## src/rtl/core_issue_sequencer_pkg.sv

```systemverilog
// Shared definitions for the core issue sequencer: instruction width and the
// sequencer FSM state encoding (3 bits).
package core_issue_sequencer_pkg;

  localparam int INSTRUCTION_WIDTH = 32;
  localparam int SEQ_STATE_WIDTH   = 3;

  typedef enum logic [SEQ_STATE_WIDTH-1:0] {
    SEQ_IDLE   = 3'd0,
    SEQ_LAUNCH = 3'd1,
    SEQ_ACK    = 3'd2,
    SEQ_RUN    = 3'd3,
    SEQ_HALT   = 3'd4
  } seq_state_e;

  // Width of an occupancy counter able to hold 0..depth inclusive.
  function automatic int count_width(input int depth);
    return $clog2(depth) + 1;
  endfunction

endpackage

```

## src/rtl/core_issue_sequencer_fifo.sv

```systemverilog
// Synchronous instruction FIFO feeding the issue sequencer.
// Ports:
//   clk, reset      clock, asynchronous active-low reset
//   push, data_in   write request and data (ignored when full or clearing)
//   pop             read request (ignored when empty or clearing)
//   clear           synchronous flush: pointers and count return to zero
//   head            entry at the read pointer
//   count           entries held (0..DEPTH)
//   full, empty     occupancy flags
module core_issue_sequencer_fifo
  import core_issue_sequencer_pkg::*;
#(
  parameter int DEPTH = 8,
  parameter int WIDTH = INSTRUCTION_WIDTH
) (
  input  logic                         clk,
  input  logic                         reset,
  input  logic                         push,
  input  logic                         pop,
  input  logic                         clear,
  input  logic [WIDTH-1:0]             data_in,
  output logic [WIDTH-1:0]             head,
  output logic [count_width(DEPTH)-1:0] count,
  output logic                         full,
  output logic                         empty
);

  localparam int AW = $clog2(DEPTH);
  localparam int CW = count_width(DEPTH);

  logic [WIDTH-1:0] mem [DEPTH];
  logic [AW-1:0]    rd_ptr;
  logic [AW-1:0]    wr_ptr;
  logic             do_push;
  logic             do_pop;

  assign full    = (count == CW'(DEPTH));
  assign empty   = (count == '0);
  assign do_push = push && !full && !clear;
  assign do_pop  = pop && !empty && !clear;
  assign head    = mem[rd_ptr];

  always_ff @(posedge clk) begin
    if (do_push) begin
      mem[wr_ptr] <= data_in;
    end
  end

  // Pointers wrap naturally since DEPTH is a power of two.
  always_ff @(posedge clk or negedge reset) begin
    if (!reset) begin
      rd_ptr <= '0;
      wr_ptr <= '0;
      count  <= '0;
    end else if (clear) begin
      rd_ptr <= '0;
      wr_ptr <= '0;
      count  <= '0;
    end else begin
      if (do_push) wr_ptr <= wr_ptr + AW'(1);
      if (do_pop)  rd_ptr <= rd_ptr + AW'(1);
      case ({do_push, do_pop})
        2'b10:   count <= count + CW'(1);
        2'b01:   count <= count - CW'(1);
        default: count <= count;
      endcase
    end
  end

endmodule

```

## src/rtl/core_issue_sequencer.sv

```systemverilog
// Issues buffered instructions one at a time to the core and tracks completion.
// Ports:
//   clk, reset                  core clock, asynchronous active-low reset
//   enable                      permits new launches
//   flush                       1-cycle: empty the queue, clear error
//   instr_valid/instr_data      push interface, instr_ready = queue not full
//   core_busy                   core busy status
//   core_start                  1-cycle launch pulse (registered)
//   core_instruction            holding register, changes only on a pop
//   queue_count                 entries queued
//   retired_count               completed instructions, wraps
//   idle                        FSM idle and queue empty
//   error                       sticky ack-timeout flag
//
// state  | meaning
// IDLE   | waiting for enable, a queued entry and core not busy
// LAUNCH | core_start high, ack timer loaded
// ACK    | waiting for core_busy; timer runs down to the timeout
// RUN    | core busy; retire when busy drops
// HALT   | core never acknowledged; wait for flush
module core_issue_sequencer
  import core_issue_sequencer_pkg::*;
#(
  parameter int DEPTH       = 8,
  parameter int INSTR_W     = INSTRUCTION_WIDTH,
  parameter int ACK_TIMEOUT = 4,
  parameter int CNT_W       = 16
) (
  input  logic                          clk,
  input  logic                          reset,
  input  logic                          enable,
  input  logic                          flush,
  input  logic                          instr_valid,
  input  logic [INSTR_W-1:0]            instr_data,
  output logic                          instr_ready,
  input  logic                          core_busy,
  output logic                          core_start,
  output logic [INSTR_W-1:0]            core_instruction,
  output logic [count_width(DEPTH)-1:0] queue_count,
  output logic [CNT_W-1:0]              retired_count,
  output logic                          idle,
  output logic                          error
);

  localparam int TMR_W = (ACK_TIMEOUT > 1) ? $clog2(ACK_TIMEOUT) : 1;
  localparam logic [TMR_W-1:0] TMR_LOAD = TMR_W'(ACK_TIMEOUT - 1);

  seq_state_e         state;
  seq_state_e         state_next;
  logic [TMR_W-1:0]   timer;
  logic [INSTR_W-1:0] fifo_head;
  logic               fifo_full;
  logic               fifo_empty;
  logic               push;
  logic               pop;
  logic               timer_load;
  logic               timer_dec;
  logic               err_set;
  logic               retire;

  assign push        = instr_valid && !fifo_full && !flush;
  assign instr_ready = !fifo_full;
  assign idle        = (state == SEQ_IDLE) && fifo_empty;

  core_issue_sequencer_fifo #(
    .DEPTH (DEPTH),
    .WIDTH (INSTR_W)
  ) u_fifo (
    .clk     (clk),
    .reset   (reset),
    .push    (push),
    .pop     (pop),
    .clear   (flush),
    .data_in (instr_data),
    .head    (fifo_head),
    .count   (queue_count),
    .full    (fifo_full),
    .empty   (fifo_empty)
  );

  always_ff @(posedge clk or negedge reset) begin
    if (!reset) state <= SEQ_IDLE;
    else        state <= state_next;
  end

  always_comb begin
    state_next = state;
    pop        = 1'b0;
    timer_load = 1'b0;
    timer_dec  = 1'b0;
    err_set    = 1'b0;
    retire     = 1'b0;
    case (state)
      SEQ_IDLE: begin
        // A busy core here was started by someone else: hold off.
        if (enable && !fifo_empty && !core_busy && !flush) begin
          pop        = 1'b1;
          state_next = SEQ_LAUNCH;
        end
      end
      SEQ_LAUNCH: begin
        timer_load = 1'b1;
        state_next = SEQ_ACK;
      end
      SEQ_ACK: begin
        if (core_busy) begin
          state_next = SEQ_RUN;
        end else if (timer == '0) begin
          err_set    = 1'b1;
          state_next = SEQ_HALT;
        end else begin
          timer_dec = 1'b1;
        end
      end
      SEQ_RUN: begin
        if (!core_busy) begin
          retire     = 1'b1;
          state_next = SEQ_IDLE;
        end
      end
      SEQ_HALT: begin
        if (flush) state_next = SEQ_IDLE;
      end
      default: state_next = SEQ_IDLE;
    endcase
  end

  // Timer is loaded with ACK_TIMEOUT-1 and counts down, so ACK lasts at
  // most ACK_TIMEOUT cycles before the timeout fires.
  always_ff @(posedge clk or negedge reset) begin
    if (!reset) begin
      core_start       <= 1'b0;
      core_instruction <= '0;
      timer            <= '0;
      retired_count    <= '0;
      error            <= 1'b0;
    end else begin
      core_start <= pop;
      if (pop)             core_instruction <= fifo_head;
      if (timer_load)      timer <= TMR_LOAD;
      else if (timer_dec)  timer <= timer - TMR_W'(1);
      if (retire)          retired_count <= retired_count + CNT_W'(1);
      if (err_set)         error <= 1'b1;
      else if (flush)      error <= 1'b0;
    end
  end

endmodule
```

## config.mk

```make
export PLATFORM = ihp-sg13g2
export DESIGN_NAME = core_issue_sequencer
export DESIGN_NICKNAME = d
export VERILOG_FILES = /design/src/rtl/core_issue_sequencer_pkg.sv /design/src/rtl/core_issue_sequencer_fifo.sv /design/src/rtl/core_issue_sequencer.sv
export SDC_FILE = /design/constraint.sdc
export NUM_CORES = 1
export LEC_CHECK = 0
export ABC_CLOCK_PERIOD_IN_PS = 1500
export BUFFER_PORTS_ARGS = -buffer_cell sg13g2_buf_2
export CAP_MARGIN = 20
export CORE_MARGIN = 30
export CORE_UTILIZATION = 60
export DETAILED_ROUTE_END_ITERATION = 8
export PLACE_DENSITY_LB_ADDON = 0.2
export SLEW_MARGIN = 20
export SYNTH_ARGS = -nofsm -noshare
export SYNTH_HDL_FRONTEND = slang
export SYNTH_SLANG_ARGS = --single-unit
```

## constraint.sdc

```tcl
create_clock -name clk -period 1.5 [get_ports clk]
set_input_delay 0.075 -clock clk [delete_from_list [all_inputs] [get_ports clk]]
set_output_delay 0.075 -clock clk [all_outputs]
set_load 0.1 [all_outputs]
```

### After elaboration in Yosys (flattened, before gate mapping)

Memory sizes are Yosys's and may differ from the RTL's. A register that Yosys moved wholly into a read port is not among the register bits.
Cells that the tools add are included.

| word-level totals | value |
|---|---|
| bits in writable memories | 256 |
| output and inout port bits | 56 |
| bits in latches | 0 |
| bits in read-only memories | 0 |
| word-level logic and storage cells | 79 |
| register bits | 33 |
| input bits | 38 |
| memories | 1 |

| operators by class | value |
|---|---|
| $lt $le $gt $ge | 0 |
| bitwise logic cells | 0 |
| $mul | 0 |
| div/mod/pow operators | 0 |
| eq/ne operators | 11 |
| add/subtract/negate cells | 6 |
| multiplexer cells | 29 |
| shifts and indexed selects | 0 |
| reductions and logical operators | 24 |

Memories:

| memory | words | width | rd ports | clocked after memory_dff | write ports | RTL line | source |
|---|---|---|---|---|---|---|---|
| u_fifo.mem | 8 | 32 | 1 | 1 | 1 | core_issue_sequencer_fifo.sv:31 | `logic [WIDTH-1:0] mem [DEPTH];` |

Operators with widths:

| operator | number |
|---|---|
| $mux W3 | 9 |
| $add A16 B1 Y16 const B | 1 |
| $mux W1 | 15 |
| $pmux W3 S5 | 1 |
| $logic_and A1 B1 Y1 | 10 |
| $pmux W4 S2 | 1 |
| $reduce_bool A2 Y1 | 4 |
| $add A3 B1 Y3 const B | 2 |
| $eq A3 B2 Y1 const B | 2 |
| $logic_not A1 Y1 | 5 |
| $add A4 B1 Y4 const B | 1 |
| $eq A4 B4 Y1 const B | 1 |
| $logic_not A4 Y1 | 1 |
| $mux W2 | 2 |
| $mux W4 | 1 |
| $ne A2 B2 Y1 const B | 2 |
| $reduce_and A4 Y1 | 1 |
| $sub A4 B1 Y4 const B | 1 |
| $eq A3 B1 Y1 const B | 1 |
| $eq A3 B3 Y1 const B | 1 |
| $logic_not A3 Y1 | 1 |
| $ne A3 B3 Y1 const B | 1 |
| $reduce_bool A3 Y1 | 1 |
| $eq A2 B1 Y1 const B | 1 |
| other kinds (4) | 4 |

### Longest topological paths before layout

Gate-level depths: netlist (run 1).

| depth | value |
|---|---|
| depth after elaboration | 12 |
| mapped depth | 9 |
| mapped depth without buffers | 6 |

### Modules after synthesis

From an unflattened synthesis (run 1), not the netlist that was laid out.

| unflattened totals | value |
|---|---|
| cells, all modules | 955 |
| area, all modules | 26724.2 µm² |

Modules (own cells, without submodules):

| module | seq. area each (µm²) | area an instance (µm²) | cells an instance | instances |
|---|---|---|---|---|
| core_issue_sequencer_fifo | 13031.0 | 22449.6 | 776 | 1 |
| core_issue_sequencer | 2694.4 | 4274.6 | 179 | 1 |

### Worst setup path before layout (run 1)

Ideal clock, no wire load.

| timing path | value |
|---|---|
| kind | register to output |
| start | reg u_fifo.count[1] |
| end | out idle |
| buffers on the path | 1 |
| required time | 1.425 ns |
| slack | -0.345 ns |
| arrival | 1.770 ns |
| stages on the path, launching flop included | 4 |
| cell sequence | dfrbpq_1 -> buf_16 -> or4_2 -> nor3_1 |

| on the way | value |
|---|---|
| word-level cells in the longest chain between the ends | 2 |

RTL lines:

| what | RTL line | source |
|---|---|---|
| start, declared | core_issue_sequencer_fifo.sv:23 | `output logic [count_width(DEPTH)-1:0] count,` |
| start signal, assigned | core_issue_sequencer_fifo.sv:63 | `2'b10: count <= count + CW'(1);` |
| start signal, assigned | core_issue_sequencer_fifo.sv:64 | `2'b01: count <= count - CW'(1);` |
| start signal, assigned | core_issue_sequencer_fifo.sv:65 | `default: count <= count;` |
| $logic_not A4 Y1 | core_issue_sequencer_fifo.sv:38 | `assign empty = (count == '0);` |
| $logic_and A1 B1 Y1 | core_issue_sequencer.sv:63 | `assign idle = (state == SEQ_IDLE) && fifo_empty;` |
| end, declared | core_issue_sequencer.sv:41 | `output logic idle,` |

No other way between the ends.

### Final worst setup path (run 1)

| timing path | value |
|---|---|
| start | reg u_fifo.count[3] |
| end | reg core_instruction[7], read port of u_fifo.mem |

| on the way | value |
|---|---|
| word-level cells in the longest chain between the ends | 7 |

RTL lines:

| what | RTL line | source |
|---|---|---|
| $logic_not A4 Y1 | core_issue_sequencer_fifo.sv:38 |  |
| $logic_not A1 Y1 | core_issue_sequencer.sv:96 | `if (enable && !fifo_empty && !core_busy && !flush) begin` |
| $logic_and A1 B1 Y1 (3 in series) | core_issue_sequencer.sv:96 |  |
| $mux W1 | core_issue_sequencer.sv:96 |  |
| $mux W1 | core_issue_sequencer.sv:93 | `case (state)` |
| end, declared | core_issue_sequencer.sv:38 | `output logic [INSTR_W-1:0] core_instruction,` |

No other way between the ends.
A chain may end at the register's enable or synchronous reset.

==> impl_metrics.yaml, run 1 <==
run_status:
  status: "complete, no violations"
global_routing:
  grt_max_degree: 9
  antenna_found_initial: 0
  grt_pass1_wl_mm: 68.3
  grt_pass1_vias: 9406
  grt_overflow: 0
  grt.total_usage_pct: 7.98
critical_path:
  crit_type: "reg2reg"
  start_kind: "flop"
  crit_fanout: 8
  critPathArrivalTime_ps: 1570
  required_ps: 1680
  crit_path_end_kind: "flop"
timing:
  period_share_pct: 92.5
  finalCriticalPeriod_ps: 1390
  slew_headroom_pct: 88.6
  rsz0062_at_grt: "no"
  finalSetupViolCount: 0
  hold_ws_ps: 31.7
  slew_violations: 0
  worst_slew_pin_slew_ps: 285
  fmax_mhz: 720
  finalHoldViolations: 0
  fanout_violations: 0
  finClkSkew_ps: 4.20
clock_network:
  cts_buffers: 50
  clock-sinks: 321
  cts_tree: "done"
  insertion_delay_ps: 320
  clockRootBuffer: "buf_8"
  clk_pin_slew_ps: 30
  htreeDepth: 3
  clock_path_buffers: 3
floorplanning:
  fp.dieW_um: 270
  tapCellCount: 0
  die_area_sq_um: 72800
  ios: 94
  die_h_um: 270
  num_rows: 55
  start_util_pct: 60.8
  coreArea_sq_um: 43500
layout:
  nNetsFinal: 1499
  antenna_cells: 0
  area_growth_pct: 22.2
  fill_cells: 1676
  regArea_sq_um: 15700
  multi_input_area_sq_um: 9590
  stdcell_count: 1468
  drive_above_1_share_pct: 16.1
synthesis:
  yosys.area.top_type: "dfrbpq_1"
  synth_cell_types: 39
  yosysMostFrequentCell: "dfrbpq_1"
  synth_area_sq_um: 26400
  synth_seq_cells: 321
  synth_ff_type: "dfrbpq_1"
  avgSynthCellArea_sq_um: 25.9
  synthCells: 1020
  ys_seq_area_share_pct: 59.5
  synth_common_cells: "dfrbpq_1, mux2_1, buf_1"
  netlist.area_leader.share_pct: 59.5
  synth_area_leaders: "dfrbpq_1, mux2_1, mux4_1, buf_1, o21ai_1"
  yosys_warnings: 1
routing:
  drc: 0
  ant_nets: 0
  vias: 8566
  wl_mm: 44.5
  initialDrtViolationCount: 315
  via_per_inst: 5.84
  detail_route.first_pass.iterations: 4
  routedWlPerCell_um: 30.3
power_and_ir_drop:
  clkPwrFrac_pct: 29.8
  p_sw_share_pct: 21.8
  power.combinational.fraction_pct: 15.6
  p_total_mw: 25.8
  p_leak_nw: 963
  internal_power_mw: 20.2
  power_density_nw_per_um2: 800
  p_sw_mw: 5.64
  vdd_drop_max_uv: 9090
  pwr-share-seq_pct: 54.6
placed_design:
  dp.cells: 1374
  gp_congestion: 0.525
  portBuffers: 93
  hpwlAfterDp_mm: 31.9
run:
  maxCapViolCount: 0
hold_path:
  hp-class: "in2reg"
## sequential cells by signal (all words and copies together), names as in the netlist
signal and cells:
core_start 1, u_fifo.rd_ptr 3, state 3, u_fifo.mem 256, error 1, core_instruction 32
retired_count 16, u_fifo.count 4, u_fifo.wr_ptr 3, timer 2
## final timing paths
check                                                start                         endpoint  slack [ps]  cells after the start
min reg2reg                core_instruction[1]$_DFFE_PN0P_  core_instruction[1]$_DFFE_PN0P_         280                      2
min                                         instr_data[27]      u_fifo.mem[3][27]$_DFFE_PP_          30                      2
max                            u_fifo.count[3]$_DFFE_PN0P_  core_instruction[7]$_DFFE_PN0P_         110                      6
max reg2reg                    u_fifo.count[3]$_DFFE_PN0P_  core_instruction[7]$_DFFE_PN0P_         110                      6
min in group asynchronous                            reset      u_fifo.count[2]$_DFFE_PN0P_          60                      1
max in group asynchronous                            reset    retired_count[15]$_DFFE_PN0P_         920                      3
## area by class of cell
class	count	share of cell area [%]
sequential	321	48.7
multi-input combinational	578	29.7
timing repair buffer	243	8.06
clock buffer	58	7.54
tie	256	5.75
inverter	11	0.191
clock inverter	1	0.0169
## layout by cell type, fill, tap and decap left out, types with 2 or more instances in the layout
master	netlist	routed
nand3b_1	4	4
nor4_1	2	2
inv_1	11	11
mux4_1	64	64
buf_16	2	49
and4_1	2	2
xor2_1	9	9
buf_4	2	8
or2_1	3	3
and2_1	3	3
dfrbpq_1	321	315
mux2_1	255	255
or3_2	2	2
buf_1	66	53
nor3_1	8	7
a21oi_1	36	36
and3_1	4	4
dfrbpq_2	0	6
nor2_1	18	18
nand2_1	45	45
a22oi_1	2	2
nor3_2	3	4
nand3_1	10	10
o21ai_1	38	38
xnor2_1	13	13
dlygate4sd3_1	0	32
buf_2	32	135
buf_8	7	24
nand4_1	9	9
tiehi	1	256
nor2b_1	36	36
mux2_2	2	2
nand2b_1	2	2
## through the flow
step | TNS, ps | util [%] | area [sq um] | worst slack, ps
after CTS | 0 | 74.0 | 32200 | 65.7
after global routing | 0 | 74.2 | 32300 | 10.8
after detailed placement | 0 | 67.3 | 29300 | 70.2
final | 0 | 74.2 | 32300 | 112
after global placement | 0 | 67.3 | 29300 | 116
after floorplan | -341 | - | 28300 | -11.4
## power by group through the flow
| stage | registers [mW] | logic [mW] | clock network, mW |
|---|---|---|---|
| 2_1_floorplan | 15.6 | 1.69 | 0 |
| 3_3_place_gp | 14.2 | 3.92 | 0 |
| 3_5_place_dp | 14.2 | 3.97 | 0 |
| 4_1_cts | 14.1 | 4.04 | 7.74 |
| 5_1_grt | 14.2 | 4.28 | 8.03 |
| 6_report | 14.1 | 4.02 | 7.70 |
## what timing repair did
item / in CTS / in global routing
setup buffers: 0 / 3
hold buffers: 29 / 3
endpoints found under the hold margin: 134 / 13
setup endpoints to repair: 0 / 11
gates resized for setup: 0 / 1
## critical path, stage by stage, from the launching register on
cell and delay, ps:
dfrbpq_1 240, or4_2 300, nand4_1 120, buf_1 240
buf_1 220, nand2_1 90, o21ai_1 50
## per-layer routing
layer   part of all wire [%]  routed length (um)  global-route usage [%]  vias to the layer above
Metal5                     0                   0                       0                        -
Metal4                  0.73                 324                       0                        0
Metal3                    45               20000                    13.0                       76
Metal2                    54               24100                    19.7                     3886
Metal1                     -                   -                       -                     4604
## cells by family after synthesis
logic type	share of synthesized area [%]
muxes	26.9
DFF	59.5
and+or+nand+nor	5.40
buffers and inverters	4.21
AOI/OAI and AO/OA	2.78
xor gates and xnor gates	1.21
other	0.0275
(Power assumes the default switching activity.)
==> run 2: changes to the inputs <==
--- a/config.mk
+++ b/config.mk
@@ -8,8 +8,11 @@
 export ABC_CLOCK_PERIOD_IN_PS = 1500
 export BUFFER_PORTS_ARGS = -buffer_cell sg13g2_buf_2
 export CAP_MARGIN = 20
+export CELL_PAD_IN_SITES_DETAIL_PLACEMENT = 0
+export CELL_PAD_IN_SITES_GLOBAL_PLACEMENT = 1
 export CORE_MARGIN = 30
-export CORE_UTILIZATION = 60
+export CORE_UTILIZATION = 53
+export CTS_BUF_LIST = sg13g2_buf_2 sg13g2_buf_4 sg13g2_buf_8
 export DETAILED_ROUTE_END_ITERATION = 8
 export PLACE_DENSITY_LB_ADDON = 0.2
 export SLEW_MARGIN = 20
==> impl_metrics.yaml, run 2 (same netlist as run 1, synthesis figures left out) <==
placed_design:
  gp_congestion: 0.517
  portBuffers: 93
  hpwlAfterDp_mm: 33.2
  dpl_cell_area_sq_um: 29200
layout:
  mostFrequentLayoutCells: "dfrbpq_1, tiehi, mux2_1"
  final_common_cell: "dfrbpq_1"
  largestRegisters: "u_fifo.mem: 256 flops, core_instruction: 32 flops, retired_count: 16 flops"
  area_growth_pct: 16.5
  antenna_cells: 0
  top_register: "u_fifo.mem"
  finalInstanceArea_sq_um: 30800
  utilization_pct: 62.0
  drive_above_1_share_pct: 16.3
  largest_register_ffs: 256
  fill_cells: 2330
  nNetsFinal: 1477
critical_path:
  required_ps: 1670
  critPathArrivalTime_ps: 1580
  crit_type: "reg2reg"
  start_kind: "flop"
  crit_fanout: 8
  crit_path_end_kind: "flop"
global_routing:
  grt_pass1_vias: 9360
  grt_pass1_wl_mm: 68.2
  grt_max_degree: 9
  grt.total_usage_pct: 7.23
  antenna_found_initial: 0
  grt_overflow: 0
clock_network:
  clk_pin_slew_ps: 30
  clock_path_buffers: 3
  insertion_delay_ps: 300
  cts_buffers: 50
  clockRootBuffer: "buf_8"
  htreeDepth: 3
  clock-sinks: 321
  cts_tree: "done"
routing:
  ant_nets: 0
  detail_route.first_pass.iterations: 4
  initialDrtViolationCount: 286
  via_per_inst: 5.81
  drc: 0
  metal4_length_um: 232
  dr_wl_metal3_mm: 20.5
  metal2Wirelength_mm: 23.9
  wl_mm: 44.6
  routedWlPerCell_um: 30.9
  vias: 8399
power_and_ir_drop:
  p_leak_nw: 1380
  vdd_drop_max_uv: 10300
  power_density_nw_per_um2: 748
floorplanning:
  die_area_sq_um: 80300
  start_util_pct: 53.2
  fp.dieW_um: 283
  tapCellCount: 0
  coreArea_sq_um: 49700
  ios: 94
  die_h_um: 283
  num_rows: 59
timing:
  worst_slew_pin_slew_ps: 320
  finalSetupViolCount: 0
  period_share_pct: 93.7
  slew_violations: 0
  slew_headroom_pct: 87.2
  finalCriticalPeriod_ps: 1410
  finClkSkew_ps: 11.4
  finalHoldViolations: 0
  fin_tns_setup_ps: 0
  fanout_violations: 0
  fmax_mhz: 711
run:
  maxCapViolCount: 0
run_status:
  status: "complete, no violations"
hold_path:
  hp-class: "in2reg"
[run 2: repair_timing]
item                       CTS  global route
setup buffers                2             6
pin swaps                    0             4
gates resized for setup      0            10
hold endpoints to repair     3             5
hold buffers                 2             3
setup endpoints to repair    9           122
[run 2: path summary, 6_finish.rpt]
kind / from / endpoint / slack, ps / cells past startpoint
max reg2reg: u_fifo.count[2]$_DFFE_PN0P_ / u_fifo.mem[3][0]$_DFFE_PP_ / 90 / 7
min reg2reg: core_instruction[25]$_DFFE_PN0P_ / core_instruction[25]$_DFFE_PN0P_ / 280 / 2
max: u_fifo.count[2]$_DFFE_PN0P_ / u_fifo.mem[3][0]$_DFFE_PP_ / 90 / 7
min in group asynchronous: reset / retired_count[14]$_DFFE_PN0P_ / 380 / 2
min: instr_data[13] / u_fifo.mem[6][13]$_DFFE_PP_ / 30 / 2
max in group asynchronous: reset / u_fifo.wr_ptr[2]$_DFFE_PN0P_ / 590 / 4
[run 2: area by class of cell]
| type | instances | area, sq um | area share (%) |
|---|---|---|---|
| Sequential cell | 321 | 15700 | 51.1 |
| Multi-Input combinational cell | 578 | 9590 | 31.2 |
| Timing Repair Buffer | 221 | 2170 | 7.05 |
| Tie cell | 256 | 1860 | 6.04 |
| Clock buffer | 57 | 1340 | 4.37 |
| Inverter | 11 | 59.9 | 0.194 |
| Clock inverter | 2 | 23.6 | 0.0766 |
[run 2: critical path: stages, from the launching register on]
cell and delay (ps):
dfrbpq_2 220, nor3_2 70, a21oi_2 140, nand3_1 210, nor3_2 150, buf_8 130, buf_2 140, mux2_2 200
[run 2: metrics by stage]
step	hold slack (ps)	worst slack, ps	std cells	power [mW]
after CTS	1.85	10.3	1437	23.2
after global placement	271	47.5	1373	18.2
final	30.5	94.2	1446	23.0
after floorplan	172	-11.4	1275	17.3
after global routing	0.677	-11.8	1446	23.8
after detailed placement	273	8.76	1374	18.2
[run 2: per-layer routing]
metal	up-vias	GRT usage (%)	share of wire [%]
Metal1	4549	-	-
Metal2	3805	17.4	54
Metal3	45	12.0	46
Metal4	0	0	0.52
Metal5	-	0	0
[run 2: power breakdown]
group | switching, mW | internal (mW)
sequential | 0.553 | 13.6
clock | 2.15 | 2.81
combinational | 2.54 | 1.42
